[src/rtl/cons_inject_fifo.sv]
// Byte-wide injection FIFO feeding the console receive FIFO one key at a time,
// with a fixed idle gap after each delivered byte and back-pressure from the console.
module cons_inject_fifo #(
    parameter int DEPTH      = 16,
    parameter int GAP_CYCLES = 4,
    parameter int CNT_W      = $clog2(DEPTH + 1)
) (
    input  logic             clk,
    input  logic             rst,
    input  logic             i_flush,
    input  logic             i_wr_en,
    input  logic [7:0]       i_wr_data,
    output logic             o_full,
    output logic [CNT_W-1:0] o_count,
    output logic             o_overflow,
    input  logic             i_cons_busy,
    output logic             o_we,
    output logic [7:0]       o_key
);

    localparam int PTR_W = $clog2(DEPTH);
    localparam int GAP_W = (GAP_CYCLES > 1) ? $clog2(GAP_CYCLES) : 1;

    typedef enum logic [1:0] {
        IDLE = 2'd0,
        SEND = 2'd1,
        GAP  = 2'd2
    } state_t;

    logic [7:0]       mem [DEPTH];
    logic [PTR_W-1:0] wr_ptr;
    logic [PTR_W-1:0] rd_ptr;
    logic [CNT_W-1:0] count;
    logic             overflow;
    logic [7:0]       key_q;
    state_t           state;
    state_t           state_nxt;
    logic [GAP_W-1:0] gap_cnt;
    logic [GAP_W-1:0] gap_nxt;
    logic             full;
    logic             push;
    logic             pop;

    // Fullness uses the pre-edge count, so a same-cycle pop never frees a slot.
    assign full = (count == CNT_W'(DEPTH));
    assign push = i_wr_en && !full;

    always_comb begin
        state_nxt = state;
        gap_nxt   = gap_cnt;
        pop       = 1'b0;
        case (state)
            IDLE: begin
                if ((count != '0) && !i_cons_busy) begin
                    pop       = 1'b1;
                    state_nxt = SEND;
                end
            end
            SEND: begin
                gap_nxt   = GAP_W'(GAP_CYCLES - 1);
                state_nxt = GAP;
            end
            GAP: begin
                if (gap_cnt == '0) begin
                    state_nxt = IDLE;
                end else begin
                    gap_nxt = gap_cnt - GAP_W'(1);
                end
            end
            default: state_nxt = IDLE;
        endcase
    end

    // Storage is not reset; pointers and count define what is valid.
    always_ff @(posedge clk) begin
        if (push) begin
            mem[wr_ptr] <= i_wr_data;
        end
    end

    always_ff @(posedge clk) begin
        if (rst) begin
            wr_ptr   <= '0;
            rd_ptr   <= '0;
            count    <= '0;
            overflow <= 1'b0;
            state    <= IDLE;
            gap_cnt  <= '0;
            key_q    <= 8'h00;
        end else if (i_flush) begin
            wr_ptr   <= '0;
            rd_ptr   <= '0;
            count    <= '0;
            overflow <= 1'b0;
            state    <= IDLE;
            gap_cnt  <= '0;
        end else begin
            state   <= state_nxt;
            gap_cnt <= gap_nxt;
            if (push) begin
                wr_ptr <= wr_ptr + PTR_W'(1);
            end
            if (i_wr_en && full) begin
                overflow <= 1'b1;
            end
            if (pop) begin
                rd_ptr <= rd_ptr + PTR_W'(1);
                key_q  <= mem[rd_ptr];
            end
            case ({push, pop})
                2'b10:   count <= count + CNT_W'(1);
                2'b01:   count <= count - CNT_W'(1);
                default: count <= count;
            endcase
        end
    end

    assign o_we       = (state == SEND);
    assign o_key      = key_q;
    assign o_full     = full;
    assign o_count    = count;
    assign o_overflow = overflow;

endmodule

[config.mk]
export PLATFORM = ihp-sg13g2
export DESIGN_NAME = cons_inject_fifo
export DESIGN_NICKNAME = d
export VERILOG_FILES = /design/src/rtl/cons_inject_fifo.sv
export SDC_FILE = /design/constraint.sdc
export NUM_CORES = 1
export LEC_CHECK = 0
export BUFFER_PORTS_ARGS = -buffer_cell sg13g2_buf_2
export CAP_MARGIN = 10
export CORE_ASPECT_RATIO = 1.75
export CORE_UTILIZATION = 65
export CTS_CLUSTER_SIZE = 8
export DETAILED_ROUTE_END_ITERATION = 6
export GPL_TIMING_DRIVEN = 1
export PLACE_DENSITY_LB_ADDON = 0.1
export SYNTH_ARGS = -nofsm -noshare
export SYNTH_HDL_FRONTEND = slang
export SYNTH_SLANG_ARGS = --single-unit
[constraint.sdc]
create_clock -name clk -period 3.1 [get_ports clk]
set_input_delay 0.62 -clock clk [delete_from_list [all_inputs] [get_ports clk]]
set_output_delay 0.62 -clock clk [all_outputs]
set_load 0.01 [all_outputs]
======== Word level (Yosys, flattened, before mapping) ========
Memory sizes are Yosys's and may differ from the RTL's. A register that Yosys moved wholly into a read port is not among the register bits.
Index checks and enable logic that the tools add are counted.
word-level totals
  bits in writable memories ............... 128
  logic and storage cells ................. 45
  memories kept ........................... 1
  flip-flop bits (word level) ............. 18
  input bits .............................. 13
  output and inout bits ................... 16
cells by class
  bitwise logic cells ..................... 1
  muxes and demuxes ....................... 10
  equal/unequal tests ..................... 8
  reduce and logical (&&, ||, !) cells .... 14
  add/sub/neg operators ................... 5
memories
  memory  depth  bits a word  rd ports  clocked after Yosys merged registers in  wr ports  RTL line  text
  mem     16     8            1         1                                        1         30        logic [7:0] mem [DEPTH];
operators with widths
  cell                   count
  $pmux W5 S2            1
  $add A4 B1 Y4 const B  2
  $mux W2                3
  $ne A2 B2 Y1 const B   3
  $pmux W2 S3            1
  $reduce_and A2 Y1      3
  $add A5 B1 Y5 const B  1
  $eq A5 B5 Y1 const B   1
  $reduce_bool A5 Y1     1
  $sub A5 B1 Y5 const B  1
  $eq A2 B1 Y1 const B   2
  $eq A2 B2 Y1 const B   2
  $logic_not A2 Y1       2
  $mux W1                4
  $pmux W2 S2            1
  $reduce_bool A2 Y1     2
  $logic_and A1 B1 Y1    3
  $logic_not A1 Y1       2
  $reduce_or A2 Y1       1
  $sub A2 B1 Y2 const B  1
  $not A1 Y1             1

======== Depth between registers and ports, before layout ========
Gate-level depths: netlist of the first run.
  depth after elaboration ................. 6
  gate-level depth with buffers ........... 7
  depth with buffers taken out ............ 4

======== Least setup slack after synthesis of the first run ========
Ideal clock, no wire load.
  kind .................................... input -> register
  from .................................... input port i_cons_busy
  to ...................................... register rd_ptr[3]
  setup slack ............................. 1.693 ns
  arrival ................................. 1.288 ns
  required time ........................... 2.981 ns
  stages on the path ...................... 6
  cell sequence ........................... or3_1 buf_2 a21oi_2 buf_2 nand4_1 mux2_1
on the way
  word-level cells in the longest chain between the ends .. 4
RTL lines
  item                  RTL line  text
  start, declared       16        input logic i_cons_busy,
  $logic_not A1 Y1      54        if ((count != '0) && !i_cons_busy) begin
  $logic_and A1 B1 Y1   54
  $mux W1               54
  $mux W1               52        case (state)
  end signal, assigned  107       rd_ptr <= rd_ptr + PTR_W'(1);
  end, declared         32        logic [PTR_W-1:0] rd_ptr;
No other way between the ends.
A chain may end at the register's enable or synchronous reset.

======== Worst setup path in the final report of the first run ========
  from .................................... register count[0] (netlist: o_count[0])
  to ...................................... output port o_full
on the way
  word-level cells in the longest chain between the ends .. 1
RTL lines
  item                    RTL line  text
  start, declared         33        logic [CNT_W-1:0] count;
  start signal, assigned  111       2'b10: count <= count + CNT_W'(1);
  start signal, assigned  112       2'b01: count <= count - CNT_W'(1);
  start signal, assigned  113       default: count <= count;
  $eq A5 B5 Y1            45        assign full = (count == CNT_W'(DEPTH));
  end, declared           13        output logic o_full,
No other way between the ends.

==> run_results.csv, run 1 <==
group,metric,value,unit
run_status,run_status,"finished with violations",
run_status,violations,"fanout limit",
die,io_pins,29,
clocking,cts_buffer_depth,3,
power,p_total,5.18,mW
routing,drtIter0Drc,280,
sta,hold_ws,309,ps
run,maxCapViolCount,0,
yosys,seq_area_frac_synth,55.8,%
power,ir_worst_vdd,3080,uV
yosys,synth_area,13500,um2
sta,rsz0062_at_grt,"no",
sta,hold_viol_final,0,
critical_path,crit_start,"o_count[0]",
die,num_rows,50,
sta,drv_fanout,1,
clocking,post-cts-setup-buffer-count,0,
critical_path,crit_type,"flop to output pin",
critical_path,start_kind,"flop",
routing,route.detailed.drc,0,
clocking,cts_tree,"done",
clocking,cts_max_level,5,
routing,ant_nets,0,
sta,finalSetupTns,0,ps
placed_design,placement.io_buffers,28,
critical_path,worstSetupEndpointType,"output pin",
sta,period_minus_slack,1860,ps
die,coreArea,20500,um2
critical_path,rr_startpoint,"o_count[3]",
routing,wl,22100,um
yosys,ys.flop_type,"dfrbpq_1",
cells_and_area,final_area,16100,um2
global_route,track_usage,9.44,%
sta,max_freq,0.538,GHz
sta,finalMaxSlewViolations,0,
worst_hold_path,min_from,"o_overflow",
clocking,cts_sinks,154,
global_route,grt_pass1_vias,4840,
cells_and_area,areaGrowthSynthToFinish,18.9,%
power,p_leak,400,nW
clocking,holdBufCountCts,0,
sta,max_slew_margin,74.3,%
yosys,synth_seq_cells,154,
cells_and_area,finish.net_count,764,
sta,fin_skew,13.1,ps
cells_and_area,n_antenna_cell,0,
cells_and_area,stdcell_count,755,
routing,vias,4579,
clocking,cts_buffers,49,
yosys,postSynthAreaPerCell,25.2,um2
critical_path,critPathMaxFanout,8,
placed_design,place_congestion,0.473,
die,start_util,65.9,%
global_route,grt_pass1_wl,34600,um
cells_and_area,drive_gt1_share,10.7,%
sta,setup_viol,0,
die,die_area,32500,um2
clocking,cts_resized,0,
die,die_h,226,um
critical_path,arrival,1240,ps
die,die_w,144,um
placed_design,hpwl,16200,um
power,power_density,323,nW/um2
sta,fin_crit_sh,59.9,%
global_route,antenna_found_initial,0,
die,nWellTaps,0,
clocking,cts.clk_slew.worst_paths,30,ps
global_route,gr-total-overflow,0,
routing,viasPerCell,6.06,
yosys,syn_inst,537,
yosys,synth_warnings,1,
routing,drtPass1Iterations,4,
global_route,grt_max_degree,17,
yosys,netlist-cell-type-count,30,
placed_design,dp.cells,700,
clocking,insertion_delay,370,ps
worst_hold_path,min_path_type,"flop to flop",
placed_design,place_area,14500,um2
clocking,cts_root_buf,"buf_8",
critical_path,required,2480,ps
sta,worst_pin_slew,644,ps
routing,avgRoutedWirePerCell,29.2,um
## layer usage
metal	track usage (%)	routed length, um
Metal2	27.3	13200
Metal5	0	0
Metal3	12.3	8080
Metal4	0.185	785
## Yosys cell counts, types with 2 or more instances
| master | count | area, um2 |
|---|---|---|
| o21ai_1 | 7 | 63.5 |
| nand3_1 | 37 | 336 |
| buf_4 | 20 | 290 |
| mux4_1 | 32 | 1220 |
| a21oi_2 | 2 | 29.0 |
| nor3_1 | 4 | 36.3 |
| and4_1 | 3 | 43.5 |
| or3_1 | 3 | 38.1 |
| and2_1 | 9 | 81.6 |
| buf_2 | 7 | 63.5 |
| buf_1 | 31 | 225 |
| a221oi_1 | 2 | 29.0 |
| nor2b_1 | 5 | 45.4 |
| a21oi_1 | 7 | 63.5 |
| xnor2_1 | 2 | 29.0 |
| mux2_1 | 153 | 2780 |
| or2_1 | 2 | 18.1 |
| nand4_1 | 4 | 43.5 |
| and3_1 | 3 | 38.1 |
| buf_8 | 4 | 94.3 |
| dfrbpq_1 | 154 | 7540 |
| nor2_1 | 25 | 181 |
| nand3b_1 | 10 | 127 |
| inv_1 | 5 | 27.2 |
## kinds of logic after synthesis
family / count (synthesis) / synth area share (%)
flops: 154 / 55.8
buf+inv: 67 / 5.18
simple gates: 109 / 7.72
other cells: 1 / 0.0537
compound gates: 19 / 1.45
xor+xnor: 2 / 0.215
mux: 185 / 29.6
## cell type report
| cell class | instances | area, um2 |
|---|---|---|
| Clock inverter | 6 | 32.7 |
| Tie cell | 154 | 1120 |
| Inverter | 5 | 27.2 |
| Timing Repair Buffer | 72 | 575 |
| Multi-Input combinational cell | 315 | 5260 |
| Fill cell | 748 | 4440 |
| Sequential cell | 154 | 7540 |
| Clock buffer | 49 | 1500 |
## sequential cells by signal, indices dropped and copies added (netlist names)
signal      flops
o_key           8
mem           128
wr_ptr          4
o_overflow      1
rd_ptr          4
state           2
o_count         5
gap_cnt         2
## per-stage QoR
stage,utilization [%],setup WS (ps)
floorplan,-,1690
global placement,70.9,1120
detailed placement,70.9,1080
CTS,78.4,1230
global route,78.4,1180
finish,78.4,1240
## where the power goes
| group | switching, mW | internal [mW] | total [mW] |
|---|---|---|---|
| logic | 0.0890 | 0.0844 | 0.174 |
| registers | 0.0268 | 2.78 | 2.81 |
| clock network | 0.670 | 1.53 | 2.20 |
## worst max-delay path: stages (launching register included)
cell	delay, ps
dfrbpq_1	180
buf_1	140
or4_1	320
nor2_1	120
buf_2	110
## path summary, 6_finish.rpt
kind | endpoint | slack, ps | depth (start not counted)
worst max-delay path | o_full | 1240 | 4
worst min-delay path | o_overflow | 310 | 2
worst max register to register | mem[3][0] | 1440 | 5
worst min register to register | o_overflow | 310 | 2
## cell usage in the layout, fill, tap and decap left out, types with 9 or more instances in the layout
cell type	instances
and2_1	9
buf_1	43
buf_16	16
buf_2	29
buf_8	33
dfrbpq_1	154
inv_1	11
mux2_1	153
mux4_1	32
nand3_1	37
nand3b_1	10
nor2_1	25
tiehi	154
Power figures use the tool's default switching activity.
==> inputs of run 2 (changes only) <==
--- a/config.mk
+++ b/config.mk
@@ -8,7 +8,7 @@
 export BUFFER_PORTS_ARGS = -buffer_cell sg13g2_buf_2
 export CAP_MARGIN = 10
 export CORE_ASPECT_RATIO = 1.75
-export CORE_UTILIZATION = 65
+export CORE_UTILIZATION = 55
 export CTS_CLUSTER_SIZE = 8
 export DETAILED_ROUTE_END_ITERATION = 6
 export GPL_TIMING_DRIVEN = 1
==> constraint.sdc (replaced) <==
create_clock -name clk -period 1.5 [get_ports clk]
set_input_delay 0.3 -clock clk [delete_from_list [all_inputs] [get_ports clk]]
set_output_delay 0.3 -clock clk [all_outputs]
set_load 0.01 [all_outputs]
==> run 2 against run 1 <==
The flow still finishes with violations (fanout limit). Clock skew is 1.4 ps lower. Register-to-register slack worse by 1300 ps. Critical path type unchanged. Critical endpoint unchanged. Setup slack worse by 1100 ps. Sequential power is 110% higher. Clock power is 110% higher.
==> run_results.csv, run 2 (same netlist as run 1, synthesis figures left out) <==
group,metric,value,unit
run_status,run_status,"finished with violations",
run_status,violations,"fanout limit",
cells_and_area,drive_gt1_share,13.2,%
sta,fin_crit_sh,92.3,%
cells_and_area,multi_input_area,5270,um2
clocking,cts_buffer_depth,3,
critical_path,rr_startpoint,"o_count[2]",
power,ir_worst_vdd,9090,uV
clocking,cts.clk_slew.worst_paths,20,ps
cells_and_area,regMostFlops,"mem",
power,power_density,657,nW/um2
worst_hold_path,holdPathStages,2,
die,coreArea,24100,um2
critical_path,crit_type,"flop to output pin",
sta,hold_viol_final,0,
routing,drtPass1Iterations,4,
critical_path,worstSetupEndpointType,"output pin",
critical_path,slowest_delay,250,ps
cells_and_area,nFillCells,1086,
clocking,cts_buffers,49,
cells_and_area,seq_area,7540,um2
placed_design,place_ws,111,ps
worst_hold_path,min_from,"i_wr_data[0]",
sta,max_slew_margin,86.9,%
sta,fin_skew,11.7,ps
global_route,grt_max_degree,17,
placed_design,place_congestion,0.458,
power,pwr-share-seq,54.1,%
critical_path,crit_start,"o_count[1]",
critical_path,crit_chain,"buf_1 > or4_1 > nor2_2 > buf_2",
power,clkPwrFrac,42.5,%
placed_design,hpwl,16200,um
sta,fin_ws,115,ps
routing,route.detailed.drc,0,
critical_path,cp_num_cells,4,
critical_path,arrival,1090,ps
die,start_util,56.1,%
routing,wl,21800,um
clocking,cts_sinks,154,
sta,rsz0062_at_grt,"no",
sta,drv_fanout,1,
global_route,grt_pass1_vias,4917,
power,p_leak,598,nW
cells_and_area,largest_register_ffs,128,
die,num_rows,54,
clocking,insertion_delay,370,ps
routing,viasPerCell,5.87,
cells_and_area,layout_common_cells,"dfrbpq_1 (154), tiehi (154), mux2_1 (153)",
sta,hold_ws,143,ps
sta,period_minus_slack,1390,ps
power,p_switching,1.63,mW
critical_path,start_kind,"flop",
die,die_area,37200,um2
routing,drtIter0Drc,241,
sta,worst_pin_slew,328,ps
clocking,holdBufCountCts,0,
sta,max_freq,0.722,GHz
critical_path,critPathMaxFanout,6,
routing,ant_nets,0,
critical_path,crit_buf_inv,2,
cells_and_area,finish.net_count,789,
die,die_h,242,um
critical_path,r2r_slack,170,ps
routing,avgRoutedWirePerCell,27.9,um
power,intPower,9.10,mW
sta,finalSetupTns,0,ps
clocking,cts_tree,"done",
critical_path,crit_path_top_delay_cell,"or4_1",
critical_path,required,1200,ps
power,p_sw_share,15.2,%
global_route,track_usage,8.26,%
die,nWellTaps,0,
power,pwr-share-comb,3.4,%
run,maxCapViolCount,0,
critical_path,crit_family,"simple AND/OR/NAND/NOR gates",
cells_and_area,n_antenna_cell,0,
critical_path,reg2regPathDepth,6,
cells_and_area,areaGrowthSynthToFinish,20.8,%
global_route,antenna_found_initial,0,
sta,setup_viol,0,
worst_hold_path,min_path_type,"input pin to flop",
clocking,cts_max_level,5,
clocking,cts_root_buf,"buf_8",
global_route,grt_pass1_wl,34800,um
global_route,gr-total-overflow,0,
routing,vias,4580,
sta,finalMaxSlewViolations,0,
die,die_w,154,um
placed_design,placement.io_buffers,28,
die,io_pins,29,
==> run 2: changes by cell type in the layout (fill, tap and decap cells not counted) <==
cell,delta
buf_1,+4
buf_2,+18
buf_4,+1
buf_8,+2
nor2_1,-1
nor2_2,+1
==> run 2: layout make-up <==
| class | count | area share [%] |
|---|---|---|
| clock buffer | 49 | 9.22 |
| clock inverter | 6 | 0.200 |
| inverter | 5 | 0.167 |
| multi-input combinational | 315 | 32.3 |
| sequential | 154 | 46.2 |
| tie | 154 | 6.85 |
| timing repair buffer | 97 | 5.08 |
==> run 2: per-layer routing <==
metal | vias to the layer above | track usage (%) | wire, um | share of wire [%]
Metal1 | 2431 | - | - | -
Metal2 | 2089 | 23.2 | 13200 | 61
Metal3 | 58 | 11.3 | 8280 | 38
Metal4 | 2 | 0 | 303 | 1.4
Metal5 | - | 0 | 12 | 0.055
==> run 2: worst paths after layout <==
path | endpoint
worst max-delay path | o_full
worst min-delay path | mem[3][0]
worst max register to register | mem[6][7]
worst min register to register | mem[13][0]
==> run 2: through the flow <==
step | cells | area, um2 | utilization [%] | power (mW)
2_1_floorplan | 690 | 14600 | - | 6.11
3_3_place_gp | 724 | 14800 | 61.3 | 6.19
3_5_place_dp | 724 | 14800 | 61.3 | 6.20
4_1_cts | 780 | 16300 | 67.7 | 10.8
5_1_grt | 780 | 16300 | 67.7 | 11.0
6_report | 780 | 16300 | 67.7 | 10.7
==> run 2: power groups by stage <==
stage                     Combinational [mW]  Sequential (mW)  Clock, mW
after floorplan                        0.284             5.82          0
after global placement                 0.349             5.84          0
after detailed placement               0.357             5.84          0
after CTS                              0.362             5.80       4.60
after global routing                   0.405             5.80       4.80
final                                  0.366             5.80       4.56
==> run 2: repair_timing <==
item | in CTS | in global routing
gates resized for setup | 0 | 1
endpoints found under the setup margin | 1 | 1
pin swaps | 1 | 0
setup buffers | 1 | 0
gates cloned | 0 | 0
==> inputs of run 3 (changes only) <==
--- a/config.mk
+++ b/config.mk
@@ -8,7 +8,7 @@
 export BUFFER_PORTS_ARGS = -buffer_cell sg13g2_buf_2
 export CAP_MARGIN = 10
 export CORE_ASPECT_RATIO = 1.75
-export CORE_UTILIZATION = 55
+export CORE_UTILIZATION = 61
 export CTS_CLUSTER_SIZE = 8
 export DETAILED_ROUTE_END_ITERATION = 6
 export GPL_TIMING_DRIVEN = 1
==> constraint.sdc (replaced) <==
create_clock -name clk -period 1.3 [get_ports clk]
set_input_delay 0.26 -clock clk [delete_from_list [all_inputs] [get_ports clk]]
set_output_delay 0.26 -clock clk [all_outputs]
set_load 0.01 [all_outputs]
==> run 3 against run 2 <==
The flow still finishes with violations (fanout limit). Critical path type unchanged. Sequential share of layout area fell by 0.75 points. Non-clock buffer count shrank 1. Final cell count shrank 0.13%. First-iteration DRC count grew 25%. Combinational power up 19%. Critical endpoint unchanged. Cell area increased by 1.7%. Worst hold slack lost 30 ps. Sequential power rose by 15%. Clock-buffer cell count did not move.
==> run_results.csv, run 3 (same netlist as run 1, synthesis figures left out) <==
group,metric,value,unit
critical_path,crit_chain,"or4_1 > nor2_2 > buf_2",
die,coreArea,21600,um2
cells_and_area,fin_util,77.0,%
power,ir_worst_vdd,12300,uV
placed_design,placement.io_buffers,28,
critical_path,crit_path_top_delay_cell,"or4_1",
routing,drtPass1Iterations,4,
critical_path,required,1040,ps
die,die_w,148,um
routing,viasPerCell,5.99,
global_route,antenna_found_initial,0,
cells_and_area,n_antenna_cell,0,
die,start_util,62.7,%
sta,fin_crit_sh,94.6,%
global_route,gr-total-overflow,0,
routing,route.detailed.drc,0,
routing,wl,22000,um
sta,max_slew_margin,89.7,%
die,die_h,232,um
cells_and_area,final_common_cell,"tiehi",
die,io_pins,29,
die,die_area,34200,um2
global_route,grt_pass1_vias,5027,
cells_and_area,largest_register_ffs,128,
sta,hold_viol_final,0,
cells_and_area,drive_gt1_share,15.4,%
power,power_density,745,nW/um2
clocking,cts_root_buf,"buf_8",
critical_path,crit_type,"flop to output pin",
global_route,gr-max-usage-layer,"Metal2",
sta,setup_viol,0,
clocking,cts.clk_slew.worst_paths,20,ps
run,maxCapViolCount,0,
power,p_leak,441,nW
routing,avgRoutedWirePerCell,28.2,um
global_route,grt_use_metal3,12.4,%
clocking,holdBufCountCts,0,
critical_path,start_kind,"flop",
cells_and_area,finish.net_count,788,
cells_and_area,regMostFlops,"mem",
die,nWellTaps,0,
global_route,grt_pass1_wl,35000,um
global_route,metal4_usage,0.0262,%
routing,vias,4666,
sta,fin_skew,8.20,ps
cells_and_area,areaGrowthSynthToFinish,22.8,%
routing,drtIter0Drc,302,
routing,ant_nets,0,
placed_design,hpwl,16400,um
critical_path,slowest_delay,230,ps
run_status,run_status,"finished with violations",
sta,finalMaxSlewViolations,0,
placed_design,place_congestion,0.454,
global_route,track_usage,9.07,%
sta,drv_fanout,1,
sta,finalSetupTns,0,ps
clocking,cts_sinks,154,
clocking,cts_buffer_depth,3,
clocking,cts_buffers,49,
sta,period_minus_slack,1230,ps
die,num_rows,51,
sta,max_freq,0.813,GHz
critical_path,critPathMaxFanout,7,
clocking,insertion_delay,360,ps
worst_hold_path,min_path_type,"input pin to flop",
global_route,grt_max_degree,17,
global_route,use_metal2,25.2,%
run_status,violations,"fanout limit",
sta,worst_pin_slew,258,ps
clocking,cts_tree,"done",
critical_path,worstSetupEndpointType,"output pin",
critical_path,arrival,970,ps
clocking,cts_max_level,5,
cells_and_area,layout_common_cells,"tiehi (154), mux2_1 (153), dfrbpq_1 (151)",
run 3: cell types whose count changed in the layout (fill, tap and decap cells not counted):
cell | before | now
buf_1 | 47 | 32
buf_2 | 47 | 39
buf_4 | 1 | 8
buf_8 | 35 | 50
dfrbpq_1 | 154 | 151
dfrbpq_2 | 0 | 3
run 3: path summary, 6_finish.rpt:
| path | from | endpoint | slack [ps] | cells after the start |
|---|---|---|---|---|
| setup / recovery | o_count[2] | o_full | 70 | 3 |
| hold / removal | i_wr_en | o_overflow | 110 | 3 |
| setup reg to reg | o_count[2] | mem[6][3] | 100 | 6 |
| hold reg to reg | o_overflow | o_overflow | 280 | 2 |
run 3: area by class of cell:
| type | count | area, um2 |
|---|---|---|
| Clock inverter | 6 | 32.7 |
| Inverter | 5 | 27.2 |
| Multi-Input combinational cell | 315 | 5270 |
| Tie cell | 154 | 1120 |
| Clock buffer | 49 | 1500 |
| Fill cell | 809 | 4960 |
| Timing Repair Buffer | 96 | 1100 |
| Sequential cell | 154 | 7550 |
run 3: routing by layer:
layer	part of all wire [%]	vias up	wire, um
Metal5	0	-	0
Metal2	59	2148	13000
Metal1	-	2432	-
Metal3	38	86	8340
Metal4	2.8	0	609
run 3: critical path, delay by kind of cell (launching register included):
family,cells,cell delay (ps)
buf+inv,1,100
flops,1,210
simple gates,2,300
run 3: report_power, final:
group | switching [mW] | internal, mW
sequential | 0.0594 | 6.63
combinational | 0.217 | 0.218
clock | 1.59 | 3.66
run 3: timing repair:
action | in CTS | in global routing
gates resized for setup | 3 | 6
pin swaps | 1 | 2
setup endpoints to repair | 1 | 38
setup buffers | 1 | 0
run 3: metrics by stage:
stage / cells / worst slack (ps) / hold slack (ps) / instance area (um2) / power [mW]
after CTS: 779 / 30.7 / 81.2 / 16600 / 12.4
after global routing: 779 / -0.494 / 84.7 / 16600 / 12.7
after floorplan: 690 / 139 / 287 / 14600 / 7.05
after global placement: 723 / 87.8 / 274 / 15000 / 7.15
after detailed placement: 723 / 41.4 / 274 / 15000 / 7.17
final: 779 / 70.0 / 113 / 16600 / 12.4
